<file path="config.mk">
export PLATFORM = asap7
export DESIGN_NAME = ifq
export DESIGN_NICKNAME = d
export VERILOG_FILES = /design/src/rtl/ifq_pkg.sv /design/src/rtl/ifq_line_fifo.sv /design/src/rtl/ifq.sv
export SDC_FILE = /design/constraint.sdc
export NUM_CORES = 1
export LEC_CHECK = 0
export BUFFER_PORTS_ARGS = -buffer_cell BUFx2_ASAP7_75t_R
export CORE_ASPECT_RATIO = 1.2
export CORE_MARGIN = 2.5
export CORE_UTILIZATION = 62
export CORNER = BC
export CTS_BUF_LIST = BUFx4_ASAP7_75t_R BUFx8_ASAP7_75t_R
export DETAILED_ROUTE_END_ITERATION = 7
export HOLD_SLACK_MARGIN = 12.0
export MAX_ROUTING_LAYER = M5
export PLACE_DENSITY_LB_ADDON = 0.1
export SETUP_SLACK_MARGIN = 30.0
export SYNTH_ARGS = -nofsm -noshare
export SYNTH_HDL_FRONTEND = slang
export SYNTH_HIERARCHICAL = 1
export SYNTH_MINIMUM_KEEP_SIZE = 0
export SYNTH_SLANG_ARGS = --single-unit
</file>
<file path="constraint.sdc">
# times in ps, capacitances in fF
create_clock -name clk -period 400 [get_ports clk]
set_clock_uncertainty 10 [all_clocks]
set_input_delay 40 -clock clk [delete_from_list [all_inputs] [get_ports clk]]
set_output_delay 40 -clock clk [all_outputs]
set_load 5 [all_outputs]
</file>
<file path="src/rtl/ifq_pkg.sv">
// Shared constants and helpers for the instruction fetch queue.
`ifndef IFQ_PKG_SV
`define IFQ_PKG_SV
package ifq_pkg;
  localparam int W_IDATA = 32;
  localparam int W_ODATA = 128;
  localparam int INSTR_PER_LINE = 4;
  localparam int DEPTH_DEFAULT = 4;
  localparam logic [W_IDATA-1:0] RESET_PC_DEFAULT = 32'h0;

  // Byte address of the icache line that contains a.
  function automatic logic [W_IDATA-1:0] line_base(input logic [W_IDATA-1:0] a);
    return {a[W_IDATA-1:4], 4'b0000};
  endfunction
endpackage
`endif

</file>
<file path="src/rtl/ifq_line_fifo.sv">
// Line buffer for the fetch queue: DEPTH lines, extra-bit pointers, flush to empty.
module ifq_line_fifo
  import ifq_pkg::*;
#(
  parameter int DEPTH = DEPTH_DEFAULT
) (
  input  logic               clk,
  input  logic               reset,
  input  logic               flush,
  input  logic               wr_en,
  input  logic [W_ODATA-1:0] wr_data,
  input  logic               rd_en,
  output logic [W_ODATA-1:0] rd_data,
  output logic               full,
  output logic               empty
);
  localparam int AW = $clog2(DEPTH);
  localparam int PW = AW + 1;

  logic [PW-1:0]      wptr_q, wptr_d;
  logic [PW-1:0]      rptr_q, rptr_d;
  logic [W_ODATA-1:0] mem_q [DEPTH];
  logic               do_wr;
  logic               do_rd;

  assign empty = (wptr_q == rptr_q);
  assign full  = (wptr_q[AW] != rptr_q[AW]) && (wptr_q[AW-1:0] == rptr_q[AW-1:0]);
  assign do_wr = wr_en && !full && !flush;
  assign do_rd = rd_en && !empty && !flush;
  assign rd_data = mem_q[rptr_q[AW-1:0]];

  always_comb begin
    wptr_d = wptr_q;
    rptr_d = rptr_q;
    if (flush) begin
      wptr_d = '0;
      rptr_d = '0;
    end else begin
      if (do_wr) wptr_d = wptr_q + PW'(1);
      if (do_rd) rptr_d = rptr_q + PW'(1);
    end
  end

  always_ff @(posedge clk or posedge reset) begin
    if (reset) begin
      wptr_q <= '0;
      rptr_q <= '0;
    end else begin
      wptr_q <= wptr_d;
      rptr_q <= rptr_d;
    end
  end

  // Storage is left uninitialised; the pointers alone decide what is valid.
  always_ff @(posedge clk) begin
    if (do_wr) mem_q[wptr_q[AW-1:0]] <= wr_data;
  end
endmodule

</file>
<file path="src/rtl/ifq.sv">
// Instruction fetch queue: requests icache lines, buffers them, and serves one
// instruction per cycle to dispatch; a branch redirect flushes and refetches.
module ifq
  import ifq_pkg::*;
#(
  parameter int                 DEPTH    = DEPTH_DEFAULT,
  parameter logic [W_IDATA-1:0] RESET_PC = RESET_PC_DEFAULT
) (
  input  logic               clk,
  input  logic               reset,
  output logic [W_IDATA-1:0] icache_pc_out,
  output logic               icache_rd_en,
  output logic               icache_abort,
  input  logic [W_ODATA-1:0] icache_dout,
  input  logic               icache_dout_valid,
  output logic [W_IDATA-1:0] dispatch_instr,
  output logic [W_IDATA-1:0] dispatch_pc,
  output logic               ifq_empty,
  input  logic               dispatch_rd_en,
  input  logic               branch_valid,
  input  logic [W_IDATA-1:0] branch_addr
);
  // Handshakes: a line is taken when icache_rd_en & icache_dout_valid (same
  // cycle as the request); an instruction is taken when dispatch_rd_en & ~ifq_empty.
  logic [W_IDATA-1:0] fetch_pc_q, fetch_pc_d;
  logic [W_IDATA-1:0] dispatch_pc_q, dispatch_pc_d;
  logic [1:0]         rd_off_q, rd_off_d;
  logic [W_ODATA-1:0] head_line;
  logic               full;
  logic               empty;
  logic               wr_en;
  logic               pop;
  logic               line_pop;

  assign icache_rd_en  = !full && !branch_valid;
  assign icache_abort  = branch_valid;
  assign icache_pc_out = line_base(fetch_pc_q);

  assign wr_en    = icache_rd_en && icache_dout_valid;
  assign pop      = dispatch_rd_en && !empty && !branch_valid;
  assign line_pop = pop && (rd_off_q == 2'd3);

  ifq_line_fifo #(.DEPTH(DEPTH)) u_line_fifo (
    .clk     (clk),
    .reset   (reset),
    .flush   (branch_valid),
    .wr_en   (wr_en),
    .wr_data (icache_dout),
    .rd_en   (line_pop),
    .rd_data (head_line),
    .full    (full),
    .empty   (empty)
  );

  assign ifq_empty      = empty;
  assign dispatch_pc    = dispatch_pc_q;
  assign dispatch_instr = head_line[int'(rd_off_q) * W_IDATA +: W_IDATA];

  always_comb begin
    fetch_pc_d    = fetch_pc_q;
    dispatch_pc_d = dispatch_pc_q;
    rd_off_d      = rd_off_q;
    if (branch_valid) begin
      // Fetch restarts at the target's line; dispatch skips the words before it.
      fetch_pc_d    = line_base(branch_addr);
      dispatch_pc_d = {branch_addr[W_IDATA-1:2], 2'b00};
      rd_off_d      = branch_addr[3:2];
    end else begin
      if (wr_en) fetch_pc_d = fetch_pc_q + W_IDATA'(16);
      if (pop) begin
        dispatch_pc_d = dispatch_pc_q + W_IDATA'(4);
        rd_off_d      = rd_off_q + 2'd1;
      end
    end
  end

  always_ff @(posedge clk or posedge reset) begin
    if (reset) begin
      fetch_pc_q    <= line_base(RESET_PC);
      dispatch_pc_q <= {RESET_PC[W_IDATA-1:2], 2'b00};
      rd_off_q      <= RESET_PC[3:2];
    end else begin
      fetch_pc_q    <= fetch_pc_d;
      dispatch_pc_q <= dispatch_pc_d;
      rd_off_q      <= rd_off_d;
    end
  end
endmodule

</file>
<file path="asap7_excerpts/config.mk">
# From asap7/config.mk (excerpt)
# A value set with ?= is a default, which the design's own settings replace.
export DONT_USE_CELLS          = *x1p*_ASAP7* *xp*_ASAP7*
export DONT_USE_CELLS          += SDF* ICG*
export MIN_ROUTING_LAYER       ?= M2
export MIN_CLK_ROUTING_LAYER   ?= M4
export MAX_ROUTING_LAYER       ?= M7
</file>
<file path="asap7_excerpts/tech.lef">
# From asap7/lef/asap7_tech_1x_201209.lef (excerpt)
LAYER M2
  TYPE ROUTING ;
  DIRECTION HORIZONTAL ;
  WIDTH 0.018 ;
  PITCH 0.045 0.036 ;
END M2
LAYER M3
  TYPE ROUTING ;
  DIRECTION VERTICAL ;
  PITCH 0.036 ;
  WIDTH 0.018 ;
END M3
LAYER M4
  TYPE ROUTING ;
  DIRECTION HORIZONTAL ;
  PITCH 0.048 ;
  WIDTH 0.024 ;
END M4
LAYER M5
  TYPE ROUTING ;
  DIRECTION VERTICAL ;
  PITCH 0.048 ;
  WIDTH 0.024 ;
END M5
LAYER M6
  TYPE ROUTING ;
  DIRECTION HORIZONTAL ;
  PITCH 0.064 ;
  WIDTH 0.032 ;
END M6
LAYER M7
  TYPE ROUTING ;
  DIRECTION VERTICAL ;
  PITCH 0.064 ;
  WIDTH 0.032 ;
  TYPE ROUTING ;
  DIRECTION VERTICAL ;
END M7
# From asap7/lef/asap7sc7p5t_28_R_1x_220121a.lef (excerpt)
SITE asap7sc7p5t
  CLASS CORE ;
  SIZE 0.054 BY 0.270 ;
END asap7sc7p5t
</file>
<file path="asap7_excerpts/setRC.tcl">
# From asap7/setRC.tcl (excerpt)
# kohm/um and fF/um, for estimates until the routed wires are extracted.
set_layer_rc -layer M2 -resistance 4.62311E-02 -capacitance 1.84542E-01
set_layer_rc -layer M3 -resistance 3.63251E-02 -capacitance 1.53955E-01
set_layer_rc -layer M4 -resistance 2.03083E-02 -capacitance 1.89434E-01
set_layer_rc -layer M5 -resistance 1.93005E-02 -capacitance 1.71593E-01
set_layer_rc -layer M6 -resistance 1.18619E-02 -capacitance 1.76146E-01
set_layer_rc -layer M7 -resistance 1.25311E-02 -capacitance 1.47030E-01
set_wire_rc -signal -resistance 3.23151E-02 -capacitance 1.73323E-01
set_wire_rc -clock -resistance 5.13971E-02 -capacitance 1.44549E-01
</file>
<file path="asap7_excerpts/cells.lib">
/* An excerpt, not the whole library; the values are those that the flow read. It holds, for a
   selection of cell families, the type with the most instances after synthesis of run 1. It also
   covers part of the worst setup path after synthesis of run 1. Delay tables are given for some
   arcs of that path. The other tables are samples, cut to their first index points. All files have
   the units and conditions of the first. Other cells, attributes and tables are omitted. */
/* asap7/lib/NLDM/asap7sc7p5t_AO_RVT_FF_nldm_211120.lib.gz */
library (asap7sc7p5t_AO_RVT_FF_nldm_211120) {
  delay_model : table_lookup;
  capacitive_load_unit (1,ff);
  leakage_power_unit : "1pW";
  time_unit : "1ps";
  voltage_unit : "1V";
  input_threshold_pct_fall : 50;
  input_threshold_pct_rise : 50;
  nom_temperature : 0;
  nom_voltage : 0.77;
  output_threshold_pct_fall : 50;
  output_threshold_pct_rise : 50;
  slew_lower_threshold_pct_fall : 10;
  slew_lower_threshold_pct_rise : 10;
  slew_upper_threshold_pct_fall : 90;
  slew_upper_threshold_pct_rise : 90;
  operating_conditions (PVT_0P77V_0C) {
    process : 1;
    temperature : 0;
    voltage : 0.77;
  }
  cell (AO21x1_ASAP7_75t_R) {
    area : 0.08748;
    leakage_power () {
      value : 82.0151;
    }
    pin (Y) {
      direction : output;
      function : "(A1 * A2) + (B)";
    }
    pin (A1) {
      direction : input;
      capacitance : 0.620008;
    }
    pin (A2) {
      direction : input;
      capacitance : 0.634173;
    }
    pin (B) {
      direction : input;
      capacitance : 0.634463;
    }
  }
}
/* asap7/lib/NLDM/asap7sc7p5t_INVBUF_RVT_FF_nldm_220122.lib.gz */
library (asap7sc7p5t_INVBUF_RVT_FF_nldm_211120) {
  lu_table_template (delay_template_7x7_x1) {
    variable_1 : input_net_transition;
    variable_2 : total_output_net_capacitance;
  }
  cell (BUFx2_ASAP7_75t_R) {
    area : 0.0729;
    pin (Y) {
      direction : output;
      function : "A";
      timing () {
        related_pin : "A";
        timing_sense : positive_unate;
        timing_type : combinational;
        cell_rise (delay_template_7x7_x1) {
          index_1 ("5, 10, 20, 40, 80, 160, 320");
          index_2 ("1.44, 2.88, 5.76, 11.52, 23.04, 46.08, 92.16");
          values ( \
            "12.833, 15.1458, 19.2469, 27.0069, 42.2618, 72.6543, 133.354", \
            "14.375, 16.6819, 20.7855, 28.5441, 43.7948, 74.1835, 134.892", \
            "17.1077, 19.4002, 23.4934, 31.2509, 46.5124, 76.8973, 137.61", \
            "20.8177, 23.184, 27.2907, 35.1222, 50.3904, 80.7705, 141.482", \
            "25.6039, 28.1015, 32.3042, 40.0777, 55.4388, 85.8452, 146.558", \
            "31.6728, 34.398, 38.8072, 46.5747, 61.8341, 92.0182, 152.527", \
            "38.4882, 41.6179, 46.4592, 54.3858, 69.8277, 100.137, 160.306" \
          );
        }
      }
    }
    pin (A) {
      direction : input;
      capacitance : 0.577042;
    }
  }
  cell (INVx1_ASAP7_75t_R) {
    area : 0.04374;
    leakage_power () {
      value : 32.6162;
    }
    pin (Y) {
      direction : output;
      function : "!A";
      timing () {
        related_pin : "A";
        timing_sense : negative_unate;
        timing_type : combinational;
        cell_fall (delay_template_7x7_x1) {
          index_1 ("5, 10, 20, 40, 80, 160, 320");
          index_2 ("0.72, 1.44, 2.88, 5.76, 11.52, 23.04, 46.08");
          values ( \
            "4.69356, 6.37879, 9.72935, 16.3992, 29.7051, 56.2699, 109.458", \
            "5.91043, 7.93671, 11.3697, 17.9746, 31.2557, 57.8164, 110.967", \
            "7.4414, 10.1602, 14.3589, 21.2492, 34.4354, 61.0358, 114.182", \
            "9.35102, 13.0167, 18.6943, 27.2499, 40.9069, 67.4718, 120.526", \
            "11.6061, 16.525, 24.021, 35.6269, 53.035, 80.1167, 133.667", \
            "14.0438, 20.6049, 30.6629, 45.8437, 69.4384, 104.651, 159.314", \
            "15.9662, 24.7547, 38.2493, 58.9832, 90.5531, 137.12, 207.424" \
          );
        }
      }
    }
    pin (A) {
      direction : input;
      capacitance : 0.683716;
    }
  }
}
/* asap7/lib/NLDM/asap7sc7p5t_OA_RVT_FF_nldm_211120.lib.gz */
library (asap7sc7p5t_OA_RVT_FF_nldm_211120) {
  cell (OAI22x1_ASAP7_75t_R) {
    area : 0.1458;
    leakage_power () {
      value : 120.078;
    }
    pin (Y) {
      direction : output;
      function : "(!A1 * !A2) + (!B1 * !B2)";
    }
    pin (A1) {
      direction : input;
      capacitance : 1.19764;
    }
    pin (A2) {
      direction : input;
      capacitance : 1.33519;
    }
    pin (B1) {
      direction : input;
      capacitance : 1.10439;
    }
    pin (B2) {
      direction : input;
      capacitance : 1.24926;
    }
  }
}
/* asap7/lib/NLDM/asap7sc7p5t_SIMPLE_RVT_FF_nldm_211120.lib.gz */
library (asap7sc7p5t_SIMPLE_RVT_FF_nldm_250407) {
  lu_table_template (delay_template_7x7) {
    variable_1 : input_net_transition;
    variable_2 : total_output_net_capacitance;
  }
  power_lut_template (power_template_7x7) {
    variable_1 : input_transition_time;
    variable_2 : total_output_net_capacitance;
  }
  cell (NAND2x1_ASAP7_75t_R) {
    area : 0.08748;
    cell_leakage_power : 73.0228;
    leakage_power () {
      value : 73.0228;
    }
    pin (Y) {
      direction : output;
      function : "(!A) + (!B)";
      internal_power () {
        related_pin : "B";
        rise_power (power_template_7x7) {
          index_1 ("5, 10");
          index_2 ("0.72, 1.44, 2.88");
          values ( \
            "0.258992, 0.283162, 0.305277", \
            "0.236216, 0.257186, 0.281577" \
          );
        }
      }
    }
    pin (A) {
      direction : input;
      capacitance : 1.07898;
    }
    pin (B) {
      direction : input;
      capacitance : 1.08055;
    }
  }
  cell (XOR2x2_ASAP7_75t_R) {
    area : 0.16038;
    pin (Y) {
      direction : output;
      function : "(A * !B) + (!A * B)";
      timing () {
        related_pin : "B";
        timing_sense : non_unate;
        timing_type : combinational;
        cell_rise (delay_template_7x7) {
          index_1 ("5, 10, 20, 40, 80, 160, 320");
          index_2 ("1.44, 2.88, 5.76, 11.52, 23.04, 46.08, 92.16");
          values ( \
            "23.7563, 26.3745, 30.8549, 38.8895, 54.2573, 84.6917, 145.422", \
            "25.3921, 28.0178, 32.4869, 40.5247, 55.8974, 86.3347, 147.082", \
            "28.3523, 30.9757, 35.4471, 43.4804, 58.8523, 89.293, 150.045", \
            "32.7811, 35.3928, 39.8584, 47.8967, 63.2699, 93.7107, 154.458", \
            "39.2371, 41.8523, 46.3264, 54.3679, 69.7531, 100.177, 160.907", \
            "48.7828, 51.403, 55.8866, 63.9474, 79.327, 109.777, 170.522", \
            "63.5591, 66.2051, 70.6985, 78.7952, 94.2042, 124.651, 185.44" \
          );
        }
      }
    }
    pin (A) {
      direction : input;
      capacitance : 0.995826;
    }
    pin (B) {
      direction : input;
      capacitance : 1.08174;
    }
  }
}
/* asap7/lib/NLDM/asap7sc7p5t_SEQ_RVT_FF_nldm_220123.lib */
library (asap7sc7p5t_SEQ_RVT_FF_nldm_220123) {
  power_lut_template (passive_power_template_7x1) {
    variable_1 : input_transition_time;
  }
  cell (DFFHQNx1_ASAP7_75t_R) {
    area : 0.2916;
    leakage_power () {
      value : 150.698;
    }
    pin (QN) {
      direction : output;
      function : "IQN";
    }
    pin (CLK) {
      direction : input;
      capacitance : 0.52201;
      internal_power () {
        when : "(!D * !QN)";
        fall_power (passive_power_template_7x1) {
          index_1 ("5, 10");
          values ( \
            "0.729938, 0.724046" \
          );
        }
      }
    }
    pin (D) {
      direction : input;
      capacitance : 0.62135;
    }
    ff (IQN,IQNN) {
      clocked_on : "CLK";
      next_state : "!D";
    }
  }
}
</file>
* Use of the excerpt's cells after synthesis of run 1
** Instances and area
- DFFHQNx1 :: count 512, total area 149.299 um2
- NAND2x1 :: count 431, total area 37.704 um2
- AO21x1 :: count 330, total area 28.868 um2
- INVx1 :: count 268, total area 11.722 um2
- OAI22x1 :: count 255, total area 37.179 um2
- BUFx2 :: count 192, total area 13.997 um2
- XOR2x2 :: count 3, total area 0.481 um2
- other types (37) :: count 1273, total area 154.038 um2
- total :: count 3264, total area 433.288 um2

* Worst setup path after synthesis of run 1, arc by arc
Ideal clock, no wire load.
** Launch
- Kind :: flip-flop to flip-flop
- Launch clock arrival :: 0.0 ps
** Arc by arc
- DFFASRHQNx1 :: timing arc CLK to QN, edge in and out rise to rise, input slew 0.0 ps, fanout 6, load capacitance 4.59 fF, arc delay 50.5 ps
- XOR2x2 :: timing arc B to Y, edge in and out rise to rise, input slew 37.2 ps, fanout 2, load capacitance 1.79 fF, arc delay 32.8 ps
- OR3x1 :: timing arc C to Y, edge in and out rise to rise, input slew 10.5 ps, fanout 1, load capacitance 1.33 fF, arc delay 14.3 ps
- BUFx6f :: timing arc A to Y, edge in and out rise to rise, input slew 10.4 ps, fanout 9, load capacitance 9.10 fF, arc delay 16.2 ps
- INVx4 :: timing arc A to Y, edge in and out rise to fall, input slew 12.5 ps, fanout 7, load capacitance 6.08 fF, arc delay 8.6 ps
- BUFx4f :: timing arc A to Y, edge in and out fall to fall, input slew 10.6 ps, fanout 10, load capacitance 7.17 fF, arc delay 17.8 ps
- BUFx4f :: timing arc A to Y, edge in and out fall to fall, input slew 12.2 ps, fanout 10, load capacitance 7.17 fF, arc delay 18.3 ps
- NOR2x1 :: timing arc B to Y, edge in and out fall to rise, input slew 12.3 ps, fanout 3, load capacitance 6.60 fF, arc delay 23.6 ps
- NAND2x1 :: timing arc B to Y, edge in and out rise to fall, input slew 41.3 ps, fanout 9, load capacitance 5.50 fF, arc delay 24.9 ps
- INVx1 :: timing arc A to Y, edge in and out fall to rise, input slew 33.8 ps, fanout 6, load capacitance 3.17 fF, arc delay 20.7 ps
- BUFx2 :: timing arc A to Y, edge in and out rise to rise, input slew 26.4 ps, fanout 14, load capacitance 9.61 fF, arc delay 29.9 ps
- INVx1 :: timing arc A to Y, edge in and out rise to fall, input slew 31.5 ps, fanout 1, load capacitance 0.63 fF, arc delay 8.1 ps
- OR4x1 :: timing arc D to Y, edge in and out fall to fall, input slew 10.0 ps, fanout 3, load capacitance 3.38 fF, arc delay 35.2 ps
- BUFx2 :: timing arc A to Y, edge in and out fall to fall, input slew 23.2 ps, fanout 10, load capacitance 5.77 fF, arc delay 25.0 ps
- BUFx2 :: timing arc A to Y, edge in and out fall to fall, input slew 17.6 ps, fanout 10, load capacitance 6.46 fF, arc delay 24.3 ps
- OA21x2 :: timing arc A2 to Y, edge in and out fall to fall, input slew 19.1 ps, fanout 1, load capacitance 1.24 fF, arc delay 20.7 ps
- AOI21x1 :: timing arc B to Y, edge in and out fall to rise, input slew 7.8 ps, fanout 1, load capacitance 0.62 fF, arc delay 8.1 ps
** End of the path
- Arrival time :: 378.9 ps
- Data required time :: 374.6 ps
- Setup slack :: -4.3 ps

==> results.json, run 1 <==
{
  "power-per-cell-area_mw_per_mm2": 14000,
  "hold_path.startpoint": "icache_dout[99]",
  "synth.largest_area_cell": "DFFHQNx1",
  "dp_cells": 3573,
  "clk_pin_slew_ps": 13,
  "ir_drop_v": 0.00413,
  "finalCritPeriodShare": 1.06,
  "clock_sink_count": 578,
  "final_layout_size_suffix_gt1_frac": 0.419,
  "slew_headroom": 0.129,
  "worst_skew_pair.late_latency_ps": 69,
  "gp_congestion": 0.644,
  "static_leakage_nw": 336,
  "achievable-frequency_mhz": 2360,
  "clock-root-buffer": "BUFx8",
  "min_period_ps": 423,
  "die-height_um": 34.0,
  "seqCellArea_sq_um": 174,
  "die_w_um": 29.1,
  "detailed_place_hpwl_um": 7290,
  "worst_setup_path_startpoint": "u_line_fifo/rptr_q[0]",
  "internal_power_w": 0.00514,
  "p_switching_w": 0.00217,
  "filler_instances": 3249,
  "dr_total_vias": 35500,
  "initial_utilization": 0.629,
  "syn_inst": 3264,
  "place.port_buffers": 255,
  "path_class": "register to register",
  "cp_max_fo": 128,
  "globalRouteTotalUtil": 0.185,
  "netlist-cell-type-count": 44,
  "startpoint_type": "register",
  "cts_htree_levels": 3,
  "report.final.setup_viol": 63,
  "insertedDiodeCount": 0,
  "drtIter0Drc": 884,
  "syn_to_final_growth_pct": 21.0,
  "post_synth.cell_area_avg_sq_um": 0.133,
  "wl_um": 12800,
  "tightestPinTransition_ps": 279,
  "violated_checks": "setup timing",
  "io_pins": 264,
  "maximum_number_of_pins_on_one_net_before_global_route_repair": 129,
  "ys_seq_elements": 578,
  "status": "finished, violations left",
  "nNetsFinal": 4270,
  "fp.dieArea_sq_um": 989,
  "rows": 106,
  "timing.final.ws_setup_ps": -23.0,
  "detailedPlace.worstSlack_ps": 34.4,
  "timing.critical_path.required_ps": 454,
  "max-clock-path-buffers": 3,
  "hold_viol": 0,
  "grt_pass1_wl_um": 18200,
  "wl_per_cell_um": 2.94,
  "drcViolationCount": 0,
  "totalNegativeSetupSlack_ps": -869,
  "synth.cell_area_sq_um": 433,
  "unrepaired_setup_endpoints_after_global_routing": "true",
  "crit_arrival_ps": 477,
  "globalRouteOverflowTotal": 0,
  "vias_per_cell": 8.13,
  "min-delay-path-class": "input port to register",
  "cts_inserted_buffers": 67,
  "power.share.clock": 0.249,
  "synth.yosys.warnings": 33,
  "synth_top_area_frac": 0.345,
  "fin_cells": 4362,
  "number_of_maximum_capacitance_constraint_violations": 0,
  "postSynth.asyncResetShare": 0.114,
  "r2r-start": "u_line_fifo/rptr_q[0]",
  "drt_pre_antenna_iters": 4,
  "synthMostInstantiatedCell": "DFFHQNx1",
  "netlist_top_cells_count": "DFFHQNx1, NAND2x1, AO21x1, INVx1, AOI21x1",
  "tritoncts": "done",
  "number_of_cells_traversed_by_the_worst_register_to_register_path": 12,
  "end_kind": "register",
  "whs_path_depth": 5,
  "first_global_vias": 31800,
  "sequential_cell_fraction_of_total_power": 0.446,
  "yosysSeqAreaShare": 0.402,
  "timing.final.max_slew_violations": 0,
  "comb_power_share": 0.305,
  "final_antenna_net_count": 0,
  "multi_input_area_sq_um": 225,
  "synth.area.top_cells": "DFFHQNx1, NAND2x1, OAI22x1",
  "fp.coreArea_sq_um": 689,
  "synthFlopType": "DFFHQNx1",
  "power.switching_fraction": 0.297
}
-- critical path: stages (launching register included) --
cell	delay, ps
DFFASRHQNx1	56
BUFx3	25
XOR2x2	29
OR3x4	19
INVx4	7
NOR2x2	10
NAND2x2	8
INVx2	25
INVx1	10
OR4x2	43
BUFx24	27
OR3x1	44
OA21x2	14
-- placed cells by master (no fill, tap or decap), types with 20 or more instances in the layout --
master	n
DFFHQNx1	512
TIEHIx1	66
AO21x1	323
OA21x2	165
AND2x2	147
NAND2x1	407
BUFx2	826
NAND2x2	25
INVx2	20
BUFx6f	58
BUFx4	22
OAI21x1	28
BUFx8	82
XNOR2x2	28
DFFASRHQNx1	66
INVx1	254
OAI22x1	255
OA211x2	162
OR3x1	161
AND2x4	35
AOI21x1	257
BUFx3	67
-- cell type report --
type / instances / share of cell area
timing repair buffer: 1003 / 0.165
tie: 72 / 0.00601
timing repair inverter: 1 / 0.000223
clock buffer: 98 / 0.0299
inverter: 269 / 0.0233
tap: 212 / 0.0118
clock inverter: 16 / 0.00198
sequential: 578 / 0.333
multi-input combinational: 2113 / 0.429
-- through the flow --
stage / hold WS [ps] / instance area (sq um) / utilization / power (W)
final: 16.3 / 524 / 0.760 / 0.00731
after global routing: 12.7 / 524 / 0.760 / 0.00746
after CTS: 12.0 / 510 / 0.740 / 0.00718
after detailed placement: 24.3 / 445 / 0.646 / 0.00526
after global placement: 24.0 / 445 / 0.646 / 0.00522
after floorplan: 23.3 / 437 / - / 0.00492
-- repair_timing --
item,CTS,global route
gates cloned,4,27
endpoints found under the hold margin,638,1
endpoints found under the setup margin,32,393
hold buffers,598,1
pin swaps,22,45
setup buffers,6,39
resized for setup,70,173
-- registers in the layout (all words and copies together), names as in the netlist --
register,cells
u_line_fifo/mem_q,512
dispatch_pc,30
fetch_pc_q,28
u_line_fifo/rptr_q,3
u_line_fifo/wptr_q,3
rd_off_q,2
-- layer usage --
layer / global-route usage / routed length, um
M6: - / 0
M7: - / 0
M4: 0.0389 / 1700
M5: 0.0333 / 425
M2: 0.314 / 4180
M3: 0.303 / 6510
-- final timing paths --
path                       slack, ps                        to
max in group asynchronous        300           dispatch_pc[22]
setup / recovery                 -23  u_line_fifo/mem_q[2][70]
setup reg to reg                 -23  u_line_fifo/mem_q[2][70]
min in group asynchronous         26     u_line_fifo/wptr_q[2]
hold / removal                    16  u_line_fifo/mem_q[3][99]
hold reg to reg                   25  u_line_fifo/mem_q[1][65]
-- power by group through the flow --
| stage | Sequential (W) | Combinational, W | Clock (W) |
|---|---|---|---|
| floorplan | 0.00327 | 0.00165 | 0 |
| global placement | 0.00329 | 0.00193 | 0 |
| detailed placement | 0.00330 | 0.00196 | 0 |
| CTS | 0.00325 | 0.00212 | 0.00181 |
| global route | 0.00328 | 0.00230 | 0.00188 |
| finish | 0.00326 | 0.00223 | 0.00182 |
-- cell families after synthesis --
group | after synthesis | synth area share
other cells | 3 | 0.000303
flops | 578 | 0.402
compound gates | 1220 | 0.321
xor+xnor | 38 | 0.0143
simple gates | 853 | 0.175
buf+inv | 572 | 0.0876
No activity file was read; power rests on OpenSTA's default activity.
==> run 2: changes to the inputs <==
--- a/config.mk
+++ b/config.mk
@@ -15,7 +15,9 @@
 export HOLD_SLACK_MARGIN = 12.0
 export MAX_ROUTING_LAYER = M5
 export PLACE_DENSITY_LB_ADDON = 0.1
+export RECOVER_POWER = 50
 export SETUP_SLACK_MARGIN = 30.0
+export SKIP_LAST_GASP = 1
 export SYNTH_ARGS = -nofsm -noshare
 export SYNTH_HDL_FRONTEND = slang
 export SYNTH_HIERARCHICAL = 1
==> results.json, run 2 (synthesis gave the netlist of run 1 again) <==
{
  "finalCritPeriodShare": 1.07,
  "cts_htree_levels": 3,
  "largest_register_ffs": 512,
  "critPathSlowestCell": "DFFASRHQNx1",
  "min-delay-path-class": "input port to register",
  "timing.final.ws_setup_ps": -27.2,
  "slowest_delay_ps": 55,
  "ir_drop_v": 0.00412,
  "number_of_maximum_capacitance_constraint_violations": 0,
  "gp_congestion": 0.644,
  "first_global_vias": 31800,
  "path_common_cell": "INVx1",
  "cp_max_fo": 128,
  "rows": 106,
  "layout_commonest_cell": "BUFx2",
  "layout_common_cells": "BUFx2, DFFHQNx1, NAND2x1, AO21x1, AOI21x1",
  "insertedDiodeCount": 0,
  "drt_pre_antenna_iters": 6,
  "timing.critical_path.required_ps": 455,
  "place.port_buffers": 255,
  "die-height_um": 34.0,
  "unrepaired_setup_endpoints_after_global_routing": "true",
  "max-clock-path-buffers": 3,
  "end_kind": "register",
  "totalPowerFinal_w": 0.00731,
  "cts_inserted_buffers": 67,
  "crit_arrival_ps": 482,
  "tightestPinTransition_ps": 262,
  "power-per-cell-area_mw_per_mm2": 14000,
  "hold_viol": 0,
  "drtIter0Drc": 885,
  "path_delay_family": "simple AND/OR/NAND/NOR gates",
  "path_depth": 12,
  "clk_pin_slew_ps": 12,
  "filler_instances": 3254,
  "report.final.setup_viol": 70,
  "globalRouteTotalUtil": 0.185,
  "status": "finished, violations left",
  "die_w_um": 29.1,
  "fp.coreArea_sq_um": 689,
  "path_class": "register to register",
  "crit_chain": "BUFx2 > XOR2x2 > OR3x4 > INVx1 > NOR2x1 > NAND2x2 > INVx2 > INVx1 > OR4x2 > BUFx24 > OR3x1 > OA21x2",
  "grt_pass1_wl_um": 18200,
  "final_antenna_net_count": 0,
  "syn_to_final_growth_pct": 20.9,
  "drcViolationCount": 0,
  "reg2reg_setup_slack_ps": -27,
  "final_layout_size_suffix_gt1_frac": 0.419,
  "wl_um": 12800,
  "tritoncts": "done",
  "number_of_cells_traversed_by_the_worst_register_to_register_path": 12,
  "detailedPlace.worstSlack_ps": 34.4,
  "timing.critical_path.buf_inv": 5,
  "clock-root-buffer": "BUFx8",
  "detailed_place_hpwl_um": 7290,
  "wl_per_cell_um": 2.94,
  "timing.final.max_slew_violations": 0,
  "violated_checks": "setup timing",
  "worst_skew_pair.late_latency_ps": 69,
  "nNetsFinal": 4270,
  "hold-worst-slack_ps": 16.1,
  "vias_per_cell": 8.07,
  "fp.dieArea_sq_um": 989,
  "min_period_ps": 427,
  "achievable-frequency_mhz": 2340,
  "maximum_number_of_pins_on_one_net_before_global_route_repair": 129,
  "clock_sink_count": 578,
  "whs_path_depth": 5,
  "totalNegativeSetupSlack_ps": -1248,
  "slew_headroom": 0.180,
  "initial_utilization": 0.629,
  "dr_total_vias": 35200,
  "startpoint_type": "register",
  "globalRouteOverflowTotal": 0,
  "static_leakage_nw": 336,
  "io_pins": 264
}
run 2: cell types whose count changed in the layout (fill, tap and decap cells not counted):
| cell | delta |
|---|---|
| AND4x1 | +1 |
| AND4x2 | -1 |
| BUFx2 | +7 |
| BUFx3 | -4 |
| BUFx6f | -3 |
| INVx1 | +1 |
| INVx4 | -1 |
| NOR2x1 | +1 |
| NOR2x2 | -1 |
run 2: final cells by class:
cell class                      count  area, sq um  share of cell area
Timing Repair Buffer             1003         86.2               0.165
Multi-Input combinational cell   2113          225               0.429
Clock inverter                     16         1.04             0.00198
Clock buffer                       98         15.7              0.0300
Sequential cell                   578          174               0.333
Inverter                          269         12.2              0.0232
Tap cell                          212         6.18              0.0118
Timing Repair inverter              1        0.117            0.000223
Tie cell                           72         3.15             0.00601
run 2: worst paths after layout:
path                                     startpoint                        to
min                                    branch_valid            fetch_pc_q[26]
max reg2reg                   u_line_fifo/rptr_q[0]  u_line_fifo/mem_q[2][71]
max in group asynchronous                     reset           dispatch_pc[22]
max                           u_line_fifo/rptr_q[0]  u_line_fifo/mem_q[2][71]
min reg2reg                u_line_fifo/mem_q[1][42]  u_line_fifo/mem_q[1][42]
min in group asynchronous                     reset     u_line_fifo/wptr_q[1]
run 2: where the power goes:
part	total, W	internal [W]	leakage [nW]	switching [W]
logic	0.00223	0.00122	238	0.00101
registers	0.00326	0.00291	83.3	0.000353
clock network	0.00182	0.00101	14.0	0.000810
run 2: layer usage:
| metal | track usage | vias up | wire length, um |
|---|---|---|---|
| M3 | 0.303 | 3053 | 6500 |
| M7 | - | - | 0 |
| M1 | - | 12800 | - |
| M5 | 0.0333 | 0 | 435 |
| M4 | 0.0389 | 313 | 1720 |
| M2 | 0.314 | 19100 | 4160 |
| M6 | - | 0 | 0 |
run 2: worst reg2reg max path, stage delays in order, from the launching register on:
cell	delay [ps]
DFFASRHQNx1	55
BUFx2	29
XOR2x2	31
OR3x4	18
INVx1	12
NOR2x1	18
NAND2x2	9
INVx2	26
INVx1	14
OR4x2	43
BUFx24	28
OR3x1	116
OA21x2	14
run 2: timing repair:
action | CTS | global route
gates cloned | 4 | 27
setup buffers | 6 | 39
endpoints found under the hold margin | 638 | 1
endpoints found under the setup margin | 32 | 393
hold buffers | 598 | 1
gates resized for setup | 70 | 173
pin swaps | 22 | 45
run 2: per-stage QoR:
stage	instances	cell area, sq um	utilization
finish	4362	524	0.760
global route	4362	524	0.760
global placement	3573	445	0.646
floorplan	3333	437	-
CTS	4295	510	0.740
detailed placement	3573	445	0.646
==> run 3: changes to the inputs <==
==> constraint.sdc (replaced) <==
# times in ps, capacitances in fF
create_clock -name clk -period 430 [get_ports clk]
set_clock_uncertainty 10 [all_clocks]
set_input_delay 43 -clock clk [delete_from_list [all_inputs] [get_ports clk]]
set_output_delay 43 -clock clk [all_outputs]
set_load 5 [all_outputs]
==> results.json, run 3 (synthesis gave the netlist of run 1 again) <==
{
  "status": "finished clean",
  "p_switching_w": 0.00197,
  "tritoncts": "done",
  "maximum_number_of_pins_on_one_net_before_global_route_repair": 101,
  "die_w_um": 29.1,
  "tightestPinTransition_ps": 254,
  "dr_total_vias": 34500,
  "totalNegativeSetupSlack_ps": 0,
  "cts_inserted_buffers": 67,
  "clk_pin_slew_ps": 12,
  "maxUsedRoutingLayer": "M5",
  "slew_headroom": 0.207,
  "final_layout_size_suffix_gt1_frac": 0.406,
  "fp.dieArea_sq_um": 989,
  "number_of_cells_traversed_by_the_worst_register_to_register_path": 8,
  "reg2reg_setup_slack_ps": 31,
  "clock_sink_count": 578,
  "vias_per_cell": 7.94,
  "whs_path_depth": 5,
  "place.port_buffers": 255,
  "cts_htree_levels": 3,
  "die-height_um": 34.0,
  "startpoint_type": "register",
  "drt_pre_antenna_iters": 6,
  "worstReg2RegEnd": "u_line_fifo/mem_q[1][113]",
  "rows": 106,
  "detailed_place_hpwl_um": 7380,
  "io_pins": 264,
  "layout_common_cells": "BUFx2, DFFHQNx1, NAND2x1, AO21x1, INVx1",
  "wl_m4_um": 1560,
  "wl_per_cell_um": 2.79,
  "dp_cells": 3577,
  "sequential_cell_fraction_of_total_power": 0.451,
  "power-per-cell-area_mw_per_mm2": 13100,
  "seqCellArea_sq_um": 174,
  "report.final.setup_viol": 0,
  "achievable-frequency_mhz": 2470,
  "filler_instances": 3383,
  "initial_utilization": 0.629,
  "drtIter0Drc": 814,
  "multi_input_area_sq_um": 222,
  "wirelength_m2_um": 4000,
  "drcViolationCount": 0,
  "end_point_of_the_worst_hold_path": "fetch_pc_q[17]",
  "internal_power_w": 0.00473,
  "power.share.clock": 0.251,
  "worst_skew_pair.late_latency_ps": 69,
  "comb_power_share": 0.298,
  "finalCritPeriodShare": 0.941,
  "grt_pass1_wl_um": 18000,
  "unrepaired_setup_endpoints_after_global_routing": "true",
  "clock-root-buffer": "BUFx8",
  "number_of_maximum_capacitance_constraint_violations": 0,
  "first_global_vias": 31900,
  "insertedDiodeCount": 0,
  "timing.final.max_slew_violations": 0,
  "max-clock-path-buffers": 3,
  "fin_cells": 4340,
  "final_antenna_net_count": 0,
  "syn_to_final_growth_pct": 17.6,
  "crit_arrival_ps": 352,
  "r2r-start": "u_line_fifo/rptr_q[1]",
  "globalRouteOverflowTotal": 0,
  "min_period_ps": 405,
  "cp_max_fo": 66,
  "wl_um": 12100,
  "ir_drop_v": 0.00426,
  "power.switching_fraction": 0.294,
  "min-delay-path-class": "input port to register",
  "timing.critical_path.required_ps": 377,
  "fp.coreArea_sq_um": 689,
  "gp_congestion": 0.659,
  "static_leakage_nw": 313,
  "hold_path.startpoint": "branch_addr[17]",
  "layout_commonest_cell": "BUFx2",
  "end_kind": "output pin",
  "wl_m3_um": 6060,
  "hold_viol": 0,
  "path_class": "register to output pin",
  "globalRouteTotalUtil": 0.184,
  "nNetsFinal": 4252,
  "largest_register_ffs": 512
}
## run 3: cell count changes in the layout (fill, tap and decap cells not counted), sizes merged
cell	previous run	this run
BUF	1101	1090
AND3	11	10
NOR2	15	14
INV	286	277
## run 3: area by class of cell
type	instances	share of cell area
tie cells	72	0.00618
flip-flops and latches	578	0.342
multi-input cells	2111	0.435
well taps	212	0.0121
clock buffers	102	0.0314
inverters	269	0.0235
repair buffers	988	0.149
clock inverters	8	0.000915
## run 3: repair_timing
item	in CTS	in global routing
gates cloned	0	4
gates resized for setup	20	21
hold endpoints to repair	638	1
setup buffers	0	16
pin swaps	0	12
hold buffers	632	1
endpoints found under the setup margin	32	116
## run 3: worst max path at each step
stage	startpoint	end	slack [ps]
2_1_floorplan	u_line_fifo/rptr_q[0]	u_line_fifo/mem_q[2][100]	33
3_3_place_gp	u_line_fifo/wptr_q[1]	u_line_fifo/mem_q[2][38]	42
3_5_place_dp	u_line_fifo/wptr_q[1]	u_line_fifo/mem_q[2][24]	40
4_1_cts	u_line_fifo/rptr_q[1]	dispatch_instr[30]	28
5_1_grt	u_line_fifo/rptr_q[0]	dispatch_instr[15]	16
6_report	u_line_fifo/rptr_q[0]	dispatch_instr[15]	25
## run 3: power groups by stage
| stage | Clock [W] | Sequential [W] | Combinational [W] |
|---|---|---|---|
| 6_report | 0.00168 | 0.00302 | 0.00199 |
| 5_1_grt | 0.00174 | 0.00304 | 0.00206 |
| 4_1_cts | 0.00167 | 0.00302 | 0.00197 |
| 3_5_place_dp | 0 | 0.00308 | 0.00182 |
| 3_3_place_gp | 0 | 0.00306 | 0.00180 |
| 2_1_floorplan | 0 | 0.00304 | 0.00153 |
## run 3: worst max-delay path, stage by stage, from the launching register on
cell and delay [ps]:
DFFASRHQNx1 54, BUFx5 35, OA211x2 59, AO21x1 20, AND2x2 17, AO21x1 18
OA21x2 20, BUFx2 22
## run 3: per-stage QoR
step / total power, W / setup slack [ps] / utilization / instance area [sq um] / hold slack (ps)
2_1_floorplan: 0.00458 / 33.0 / - / 436 / 23.3
3_3_place_gp: 0.00486 / 42.3 / 0.646 / 445 / 24.0
3_5_place_dp: 0.00490 / 39.8 / 0.646 / 445 / 24.3
4_1_cts: 0.00665 / 27.6 / 0.737 / 508 / 12.1
5_1_grt: 0.00684 / 15.8 / 0.739 / 510 / 12.2
6_report: 0.00670 / 25.2 / 0.739 / 510 / 16.9
## run 3: metal layers
layer / track usage / vias to the layer above
M7: - / -
M4: 0.0375 / 341
M3: 0.300 / 2728
M1: - / 12700
M5: 0.0359 / 0
M6: - / 0
M2: 0.309 / 18700
